`src/rtl/guess_reg_pkg.sv`:
```
// Shared definitions for the mastermind guess-entry register: FSM encoding,
// winning-request encoding, default geometry and the count-width helper.
package guess_reg_pkg;

  localparam int PEG_W_DEF = 2;
  localparam int PEGS_DEF  = 4;

  typedef enum logic [1:0] {
    ST_EMPTY = 2'd0,
    ST_FILL  = 2'd1,
    ST_FULL  = 2'd2
  } state_t;

  // Effective action chosen for the current cycle after priority resolution
  typedef enum logic [2:0] {
    ACT_NONE   = 3'd0,
    ACT_CLEAR  = 3'd1,
    ACT_COMMIT = 3'd2,
    ACT_UNDO   = 3'd3,
    ACT_ENTER  = 3'd4
  } act_t;

  function automatic int cnt_w(input int pegs);
    return $clog2(pegs + 1);
  endfunction

endpackage

```
`src/rtl/guess_reg_peg_slot.sv`:
```
// One staging slot of the guess register: PEG_W-bit register with
// synchronous clear (dominant) and load, asynchronous active-low reset.
module peg_slot #(
  parameter int PEG_W = 2
) (
  input  logic             i_clk,
  input  logic             i_rst_n,
  input  logic             i_load,
  input  logic             i_clr,
  input  logic [PEG_W-1:0] i_d,
  output logic [PEG_W-1:0] o_q
);

  logic [PEG_W-1:0] r_q;

  always_ff @(posedge i_clk or negedge i_rst_n) begin
    if (!i_rst_n)    r_q <= '0;
    else if (i_clr)  r_q <= '0;
    else if (i_load) r_q <= i_d;
  end

  assign o_q = r_q;

endmodule

```
`src/rtl/guess_reg.sv`:
```
// Guess-entry register: stages one peg per enable, commits a full guess to s
// with a one-cycle guess_valid pulse. Optional undo via GUESS_REG_UNDO_EN.
module guess_reg
  import guess_reg_pkg::*;
#(
  parameter int PEG_W = PEG_W_DEF,
  parameter int PEGS  = PEGS_DEF
) (
  input  logic                   CLK,
  input  logic                   reset,
  input  logic [PEG_W-1:0]       a,
  input  logic                   enable,
  input  logic                   commit,
  input  logic                   clear,
`ifdef GUESS_REG_UNDO_EN
  input  logic                   undo,
`endif
  output logic [PEGS*PEG_W-1:0]  s,
  output logic [cnt_w(PEGS)-1:0] count,
  output logic                   full,
  output logic                   guess_valid
);

  localparam int CW = cnt_w(PEGS);

  state_t                r_state;
  state_t                w_state_nxt;
  act_t                  w_act;
  logic [CW-1:0]         r_count;
  logic [CW-1:0]         w_count_nxt;
  logic [PEGS*PEG_W-1:0] r_s;
  logic [PEGS*PEG_W-1:0] w_stage;
  logic                  r_valid;
  logic [PEGS-1:0]       w_load;
  logic [PEGS-1:0]       w_clr;

  // Highest-priority asserted request wins even when it is a no-op here
  always_comb begin
    w_act = ACT_NONE;
    if (clear)
      w_act = ACT_CLEAR;
    else if (commit)
      w_act = (r_state == ST_FULL) ? ACT_COMMIT : ACT_NONE;
`ifdef GUESS_REG_UNDO_EN
    else if (undo)
      w_act = (r_state != ST_EMPTY) ? ACT_UNDO : ACT_NONE;
`endif
    else if (enable)
      w_act = (r_state != ST_FULL) ? ACT_ENTER : ACT_NONE;

    w_count_nxt = r_count;
    case (w_act)
      ACT_CLEAR, ACT_COMMIT: w_count_nxt = '0;
      ACT_UNDO:              w_count_nxt = r_count - CW'(1);
      ACT_ENTER:             w_count_nxt = r_count + CW'(1);
      default:               w_count_nxt = r_count;
    endcase

    if (w_count_nxt == '0)              w_state_nxt = ST_EMPTY;
    else if (w_count_nxt == CW'(PEGS))  w_state_nxt = ST_FULL;
    else                                w_state_nxt = ST_FILL;
  end

  always_ff @(posedge CLK or negedge reset) begin
    if (!reset) begin
      r_state <= ST_EMPTY;
      r_count <= '0;
      r_s     <= '0;
      r_valid <= 1'b0;
    end else begin
      r_state <= w_state_nxt;
      r_count <= w_count_nxt;
      r_valid <= (w_act == ACT_COMMIT);
      if (w_act == ACT_COMMIT) r_s <= w_stage;
    end
  end

  genvar k;
  generate
    for (k = 0; k < PEGS; k++) begin : g_slot
      assign w_load[k] = (w_act == ACT_ENTER) && (r_count == CW'(k));
      assign w_clr[k]  = (w_act == ACT_CLEAR) || (w_act == ACT_COMMIT) ||
                         ((w_act == ACT_UNDO) && (r_count == CW'(k + 1)));
      peg_slot #(.PEG_W(PEG_W)) u_slot (
        .i_clk   (CLK),
        .i_rst_n (reset),
        .i_load  (w_load[k]),
        .i_clr   (w_clr[k]),
        .i_d     (a),
        .o_q     (w_stage[k*PEG_W +: PEG_W])
      );
    end
  endgenerate

  always_comb begin
    s           = r_s;
    count       = r_count;
    full        = (r_state == ST_FULL);
    guess_valid = r_valid;
  end

endmodule

```
`config.mk`:
```
export PLATFORM = ihp-sg13g2
export DESIGN_NAME = guess_reg
export DESIGN_NICKNAME = d
export VERILOG_FILES = /design/src/rtl/guess_reg_pkg.sv /design/src/rtl/guess_reg_peg_slot.sv /design/src/rtl/guess_reg.sv
export SDC_FILE = /design/constraint.sdc
export NUM_CORES = 1
export LEC_CHECK = 0
export ABC_AREA = 1
export BUFFER_PORTS_ARGS = -buffer_cell sg13g2_buf_1
export CORE_MARGIN = 20
export CORE_UTILIZATION = 30
export CTS_BUF_LIST = sg13g2_buf_4 sg13g2_buf_8
export DETAILED_ROUTE_END_ITERATION = 10
export PLACE_DENSITY = 0.49
export SLEW_MARGIN = 5
export SYNTH_ARGS = -nofsm -noshare
export SYNTH_HDL_FRONTEND = slang
export SYNTH_SLANG_ARGS = --single-unit
```
`constraint.sdc`:
```
create_clock -name CLK -period 1.2 [get_ports CLK]
set_clock_uncertainty 0.2 [all_clocks]
set_input_delay 0.12 -clock CLK [delete_from_list [all_inputs] [get_ports CLK]]
set_output_delay 0.12 -clock CLK [all_outputs]
set_load 0.05 [all_outputs]
```
==> reports/results.ini, run 1 <==
[run_status]
status=completed

[detailed_routing]
wl_per_cell_um=21.26
drtPass1Iterations=3
via_per_inst=5.238
wl_um=2764
drt_iter0_drc=32
via_count=681
drc=0
drtAntennaViolNets=0

[clock_network]
cts_num_sinks=22
cts_resized=0
cts-hold-fix-buffers=0
clockBufferDepth=2
htree_levels=2
cts_tree=done
cts.clk_slew.worst_paths_ns=0.04
insertion_delay_ns=0.19
postCtsSetupBuffers=0
cts_buffers=5
cts_root_buf=buf_4

[power]
p_leak_nw=224.1
power_mw=1.376
power_density_nw_per_um2=670.5
vdd_drop_max_mv=3.833

[worst_setup_path]
crit_start=r_state[0]
crit_required_ns=1.07
r2r-start=r_state[0]
crit_type=reg2reg
path_delay_family=simple AND/OR/NAND/NOR gates
worst-path-stages=7
cp_num_buf_inv=2
crit_slowest_cell=dfrbpq_1
setup.worst_path.end_class=flip-flop
path_cells=inv_4 -> nand3_1 -> buf_1 -> nand2_2 -> nor2b_1 -> nand2_1 -> nand2_1
slowest_delay_ns=0.22
reg2reg_depth=7
cpMostUsedCell=nand2_1
start_kind=flip-flop
crit_arrival_ns=0.96
critical_path.max_fanout=5

[hold_path]
hold_depth=3
hp-class=in2reg
hold_start=clear

[synth]
syn_avg_cell_area_um2=17.98
synth_area_um2=1798
yosys-top-cells-count=nand2_1 (24), dfrbpq_1 (22), nand3_1 (10)
synthCells=100
synth_ff_type=dfrbpq_1
yosysMostFrequentCell=nand2_1
ys_warn_count=1
ys_seq_elements=22
synth_top_area_share_pct=59.94
syn_nets=107
yosys-top-cells-area=dfrbpq_1 (60%), nand2_1 (9.7%), mux2_1 (8.1%), nand3_1 (5.0%), nand2_2 (3.6%)
yosys.area.top_type=dfrbpq_1
yosysSeqAreaShare_pct=59.94
yosysUniqueCellTypes=15

[global_routing]
grt_overflow_total=0
grt.total_usage_pct=3.085
grt_use_metal2_pct=6.918
use_metal3_pct=5.567
grt_max_degree=9
antenna_found_initial=0
top_usage_layer=Metal2
grt_pass1_wl_um=4564
use_metal4_pct=0
grt_pass1_vias=732

[place]
dp_hpwl_um=2254
pre_cts_ws_ns=0.09960
place_congestion=0.4890
placed_area_um2=1969
port_buffers=19

[die]
row_count=19
n_tap_cell=0
die_y_um=117.4
dieArea_um2=13790
ios=20
die_x_um=117.4
core_um2=5516
start_util_pct=32.60

[sta]
drv_fanout=0
finalSetupViolCount=0
rsz0062_at_grt=no
period_share_pct=90.83
tns_ns=0
setup_slack_ns=0.1101
timing.final.crit_period_ns=1.090
final-hold-violation-count=0
worstMarginPinSlew_ns=0.2250
drv_slew=0
fmax_ghz=0.9175
slew_headroom_pct=91.03

[flow_run]
max_cap_viol_count=0

[cells_and_area]
layout-drive-gt1-share_pct=17.69
nNetsFinal=137
final_util_pct=37.20
n_antenna_cell=0
seqCellArea_um2=1078
fillers=353
syn2layout_area_growth_pct=14.13
multiInputGateArea_um2=624.2
fin_area_um2=2052

routing by layer:
layer,wire (µm),up-vias
Metal2,1379,293
Metal4,0,0
Metal5,0,-
Metal3,1385,0
Metal1,-,388
cell families (layout without fill, tap and decap cells):
group	count (synthesis)	after routing	share of synthesized area (%)
simple gates	54	54	25.63
flops	22	22	59.94
buf+inv	14	44	5.348
mux	8	8	8.073
compound gates	2	2	1.009
layout make-up:
| class | instances | share of cell area (%) |
|---|---|---|
| sequential | 22 | 52.52 |
| inverter | 13 | 3.979 |
| clock buffer | 5 | 3.537 |
| clock inverter | 2 | 0.5305 |
| multi-input combinational | 64 | 30.42 |
| timing repair buffer | 24 | 9.019 |
report_power, final:
group	total (mW)	switching, mW	internal, mW
clock	0.316	0.158	0.158
sequential	1.01	0.00519	1.00
combinational	0.0540	0.0376	0.0165
total	1.38	0.201	1.18
stage by stage:
stage,hold slack (ns),instances
finish,0.007359,130
detailed placement,0.07971,123
floorplan,0.01701,100
global route,0.00002942,130
global placement,0.07908,123
CTS,0.005463,130
cell usage in the layout (no fill, tap or decap):
cell and count:
nor2_2 3, dfrbpq_1 22, inv_4 1, nand3_1 10, nor3_2 1, inv_1 11
nand2_1 24, mux2_1 8, buf_4 6, inv_2 3, nand2_2 6, nor2b_2 1
a21oi_1 2, nor2_1 7, buf_2 2, buf_1 21, nor2b_1 2
path summary, 6_finish.rpt:
| path | slack [ns] | endpoint |
|---|---|---|
| worst min-delay path | 0.007 | guess_valid |
| worst max-delay path | 0.11 | g_slot[0].u_slot.o_q[1] |
| worst max register to register | 0.11 | g_slot[0].u_slot.o_q[1] |
| min in group asynchronous | 0.04 | g_slot[3].u_slot.o_q[1] |
| max in group asynchronous | 0.55 | count[0] |
| worst min register to register | 0.09 | g_slot[3].u_slot.o_q[1] |
tightest hold or removal path: cells and delay by family:
| family | cells | cell delay, ns |
|---|---|---|
| and+or+nand+nor | 1 | 0.06 |
| buffers and inverters | 2 | 0.17 |
registers in the layout, summed over array words and instances (netlist names):
signal	cells
g_slot.u_slot.o_q	8
s	8
count	3
r_state	2
guess_valid	1
(Power assumes the default switching activity.)
==> run 2: changes to the inputs <==
--- a/config.mk
+++ b/config.mk
@@ -7,11 +7,11 @@
 export LEC_CHECK = 0
 export ABC_AREA = 1
 export BUFFER_PORTS_ARGS = -buffer_cell sg13g2_buf_1
-export CORE_MARGIN = 20
-export CORE_UTILIZATION = 30
+export CORE_AREA = 20 20 83 86
 export CTS_BUF_LIST = sg13g2_buf_4 sg13g2_buf_8
 export DETAILED_ROUTE_END_ITERATION = 10
-export PLACE_DENSITY = 0.49
+export DIE_AREA = 0 0 103 106
+export PLACE_DENSITY = 0.7
 export SLEW_MARGIN = 5
 export SYNTH_ARGS = -nofsm -noshare
 export SYNTH_HDL_FRONTEND = slang
==> reports/results.ini, run 2 (same netlist as run 1, synthesis figures left out) <==
[sta]
drv_slew=0
finalSetupViolCount=0
rsz0062_at_grt=no
drv_fanout=0
slew_headroom_pct=91.15
worstMarginPinSlew_ns=0.2219
hold_ws_ns=0.002063
tns_ns=0
setup_slack_ns=0.09559
period_share_pct=92.03
final-hold-violation-count=0
timing.final.crit_period_ns=1.104
fmax_ghz=0.9055

[clock_network]
cts_num_sinks=22
cts_resized=0
cts_buffers=5
postCtsSetupBuffers=0
insertion_delay_ns=0.19
cts.clk_slew.worst_paths_ns=0.04
clockBufferDepth=2
htree_levels=2
cts_tree=done
cts_root_buf=buf_4

[detailed_routing]
wl_um=2651
via_count=655
drtPass1Iterations=4
drc=0
drt_iter0_drc=39
wl_per_cell_um=20.24
via_per_inst=5.000
drtAntennaViolNets=0

[place]
port_buffers=19
place_congestion=0.4915
dp_hpwl_um=2192
pre_cts_ws_ns=0.09139

[global_routing]
grt_pass1_vias=728
antenna_found_initial=0
grt_pass1_wl_um=4644
grt_overflow_total=0
top_usage_layer=Metal2
grt.total_usage_pct=3.978
use_metal3_pct=5.497
grt_max_degree=9
grt_use_metal2_pct=11.31
use_metal4_pct=0

[cells_and_area]
fillers=213
syn2layout_area_growth_pct=14.73
multiInputGateArea_um2=624.2
n_antenna_cell=0
layout-drive-gt1-share_pct=17.56
seqCellArea_um2=1078
layout_commonest_cell=nand2_1
nNetsFinal=138
mostFrequentLayoutCells=nand2_1 (24), dfrbpq_1 (22), buf_1 (21), inv_1 (11), nand3_1 (10)

[die]
die_y_um=106
core_um2=3774
dieArea_um2=10920
row_count=16
start_util_pct=47.64
n_tap_cell=0
die_x_um=103
ios=20

[power]
power_density_nw_per_um2=665.9
power_mw=1.374
p_leak_nw=115.9
vdd_drop_max_mv=2.355

[worst_setup_path]
crit_arrival_ns=0.98
crit_type=reg2reg
setup.worst_path.end_class=flip-flop
crit_required_ns=1.07
start_kind=flip-flop
critical_path.max_fanout=7

[run_status]
status=completed

[flow_run]
max_cap_viol_count=0

[hold_path]
hp-class=in2reg

-- run 2: cell types whose count changed in the layout (fill, tap and decap cells not counted) --
cell	before	now
buf_2	2	3
buf_4	6	5
dlygate4sd3_1	0	1
-- run 2: worst paths after layout --
check | from | depth (start not counted) | endpoint | slack (ns)
setup / recovery | r_state[0] | 5 | s[7] | 0.1
hold / removal | a[1] | 4 | g_slot[0].u_slot.o_q[1] | 0.002
setup reg to reg | r_state[0] | 5 | s[7] | 0.1
hold reg to reg | g_slot[3].u_slot.o_q[1] | 2 | g_slot[3].u_slot.o_q[1] | 0.09
max in group asynchronous | reset | 2 | count[2] | 0.55
min in group asynchronous | reset | 1 | g_slot[0].u_slot.o_q[1] | 0.06
-- run 2: cell type report --
class	count	area share, %
Timing Repair Buffer	25	9.499
Clock inverter	2	0.5277
Multi-Input combinational cell	64	30.26
Sequential cell	22	52.24
Inverter	13	3.958
Clock buffer	5	3.518
-- run 2: critical path, stage by stage (launching register included) --
cell and delay (ns):
dfrbpq_1 0.21, inv_4 0.03, nand3_1 0.12, nor2_1 0.10, buf_2 0.15, mux2_1 0.17
-- run 2: layer usage --
layer	vias to the layer above	wire length (µm)
Metal1	397	-
Metal2	254	1554
Metal3	4	1078
Metal4	0	18
Metal5	-	0
-- run 2: repair_timing --
item                                    CTS  global route
hold endpoints to repair                  1             0
endpoints found under the setup margin    0             0
hold buffers                              1             0
-- run 2: through the flow --
step / utilization [%] / std cells / area, µm²
5_1_grt: 54.66 / 131 / 2063
3_5_place_dp: 52.02 / 123 / 1963
4_1_cts: 54.66 / 131 / 2063
6_report: 54.66 / 131 / 2063
3_3_place_gp: 52.02 / 123 / 1963
2_1_floorplan: - / 100 / 1798
-- run 2: where the power goes --
group	switching, mW	internal, mW	total [mW]
clock network	0.154	0.158	0.313
registers	0.00508	1.00	1.01
logic	0.0372	0.0182	0.0554
total	0.197	1.18	1.37
==> run 3: changes to the inputs <==
--- a/config.mk
+++ b/config.mk
@@ -15,4 +15,5 @@
 export SLEW_MARGIN = 5
 export SYNTH_ARGS = -nofsm -noshare
 export SYNTH_HDL_FRONTEND = slang
+export SYNTH_HIERARCHICAL = 1
 export SYNTH_SLANG_ARGS = --single-unit
==> reports/results.ini, run 3 <==
[worst_setup_path]
crit_required_ns=1.07
crit_arrival_ns=1.02
start_kind=flip-flop
crit_type=reg2reg
critical_path.max_fanout=4
setup.worst_path.end_class=flip-flop

[clock_network]
insertion_delay_ns=0.19
cts_root_buf=buf_4
htree_levels=2
clockBufferDepth=2
cts.clk_slew.worst_paths_ns=0.04
cts_tree=done
cts_num_sinks=22
cts_buffers=5

[detailed_routing]
wl_metal2_um=1605
drtAntennaViolNets=0
wl_per_cell_um=20.82
drt_iter0_drc=47
drtPass1Iterations=4
wl_um=2853
wl_metal4_um=79
dr_wl_metal3_um=1169
via_per_inst=5.416
drc=0
via_count=742

[run_status]
status=completed

[power]
power_mw=1.385
vdd_drop_max_mv=4.279
power_density_nw_per_um2=636.2
p_leak_nw=109.5

[place]
pre_cts_ws_ns=0.01046
place_congestion=0.4848
dp_hpwl_um=2291
port_buffers=19

[cells_and_area]
layout-drive-gt1-share_pct=24.09
nNetsFinal=144
syn2layout_area_growth_pct=19.17
fillers=210
seqCellArea_um2=1080
layout_commonest_cell=buf_1
multiInputGateArea_um2=645.9
n_antenna_cell=0
mostFrequentLayoutCells=buf_1 (23), nand2_1 (22), dfrbpq_1 (21), nand3_1 (12)

[global_routing]
grt_pass1_vias=759
grt_overflow_total=0
grt_pass1_wl_um=4737
grt.total_usage_pct=4.104
antenna_found_initial=0
grt_max_degree=9

[synth]
synth_area_um2=1827
synth_top_area_share_pct=58.99
yosysSeqAreaShare_pct=58.99
ys_warn_count=7
synthCells=100
yosys.area.top_type=dfrbpq_1
yosys-top-cells-count=dfrbpq_1 (22), nand2_1 (22), nand3_1 (12)
ys_seq_elements=22
yosysUniqueCellTypes=17
synth_ff_type=dfrbpq_1
yosys-top-cells-area=dfrbpq_1 (59%), nand2_1 (8.7%), mux2_1 (7.9%), nand3_1 (6.0%), nor2_2 (4.8%)
syn_avg_cell_area_um2=18.27
syn_nets=107

[die]
die_x_um=103
core_um2=3774
n_tap_cell=0
row_count=16
dieArea_um2=10920
die_y_um=106
ios=20
start_util_pct=48.41

[sta]
period_share_pct=95.29
worstMarginPinSlew_ns=0.2238
timing.final.crit_period_ns=1.143
setup_slack_ns=0.05657
fmax_ghz=0.8746
slew_headroom_pct=91.07
finalSetupViolCount=0
drv_slew=0
rsz0062_at_grt=yes
drv_fanout=0
final-hold-violation-count=0
hold_ws_ns=0.006385

[flow_run]
max_cap_viol_count=0

[hold_path]
hp-class=in2reg

run 3: path summary, 6_finish.rpt:
path / from / to / slack [ns] / depth (start not counted)
setup / recovery: r_state[0] / g_slot[2].u_slot/o_q[1] / 0.06 / 7
hold / removal: commit / guess_valid / 0.006 / 3
setup reg to reg: r_state[0] / g_slot[2].u_slot/o_q[1] / 0.06 / 7
hold reg to reg: g_slot[1].u_slot/o_q[0] / g_slot[1].u_slot/o_q[0] / 0.09 / 2
max in group asynchronous: reset / g_slot[3].u_slot/o_q[1] / 0.52 / 2
min in group asynchronous: reset / g_slot[2].u_slot/o_q[0] / 0.03 / 1
run 3: power by group:
| part | internal (mW) | switching, mW |
|---|---|---|
| logic | 0.0250 | 0.0426 |
| clock network | 0.158 | 0.154 |
| registers | 1.00 | 0.00504 |
run 3: critical path, cell delays in order, from the launching register on:
cell	delay, ns
dfrbpq_1	0.20
nor2_2	0.05
nor2_2	0.08
nand2_1	0.08
nor2_1	0.12
and2_1	0.15
nand3_1	0.10
nand2_1	0.05
run 3: layer usage:
| metal | share of wire [%] | global-route usage (%) | up-vias |
|---|---|---|---|
| Metal1 | - | - | 412 |
| Metal2 | 56 | 11.36 | 314 |
| Metal3 | 41 | 5.892 | 16 |
| Metal4 | 2.8 | 0 | 0 |
| Metal5 | 0 | 0 | - |
run 3: kinds of logic (layout without fill, tap and decap cells):
logic type / Yosys count / in the layout / synth area share, %
AO/OA/AOI/OAI: 2 / 2 / 1.291
AND/OR/NAND/NOR: 54 / 54 / 25.72
flip-flops: 22 / 22 / 58.99
buffers and inverters: 14 / 51 / 6.058
multiplexers: 8 / 8 / 7.944
run 3: layout make-up:
cell class / count / area share, %
inverter: 13 / 4.000
sequential: 22 / 49.58
clock inverter: 2 / 0.5000
timing repair buffer: 31 / 12.92
multi-input combinational: 64 / 29.67
clock buffer: 5 / 3.333
run 3: repair_timing:
action | 4_1_cts | 5_1_grt
hold buffers | 3 | 0
setup buffers | 0 | 2
endpoints found under the setup margin | 0 | 7
resized for setup | 0 | 4
endpoints found under the hold margin | 9 | 0
run 3: through the flow:
step                      setup TNS [ns]  util (%)  cell area (µm²)  instances
after floorplan                        0         -             1827        100
after global placement                 0     53.46             2018        125
after detailed placement               0     53.46             2018        125
after CTS                              0     56.97             2150        135
after global routing            -0.01851     57.69             2177        137
final                                  0     57.69             2177        137
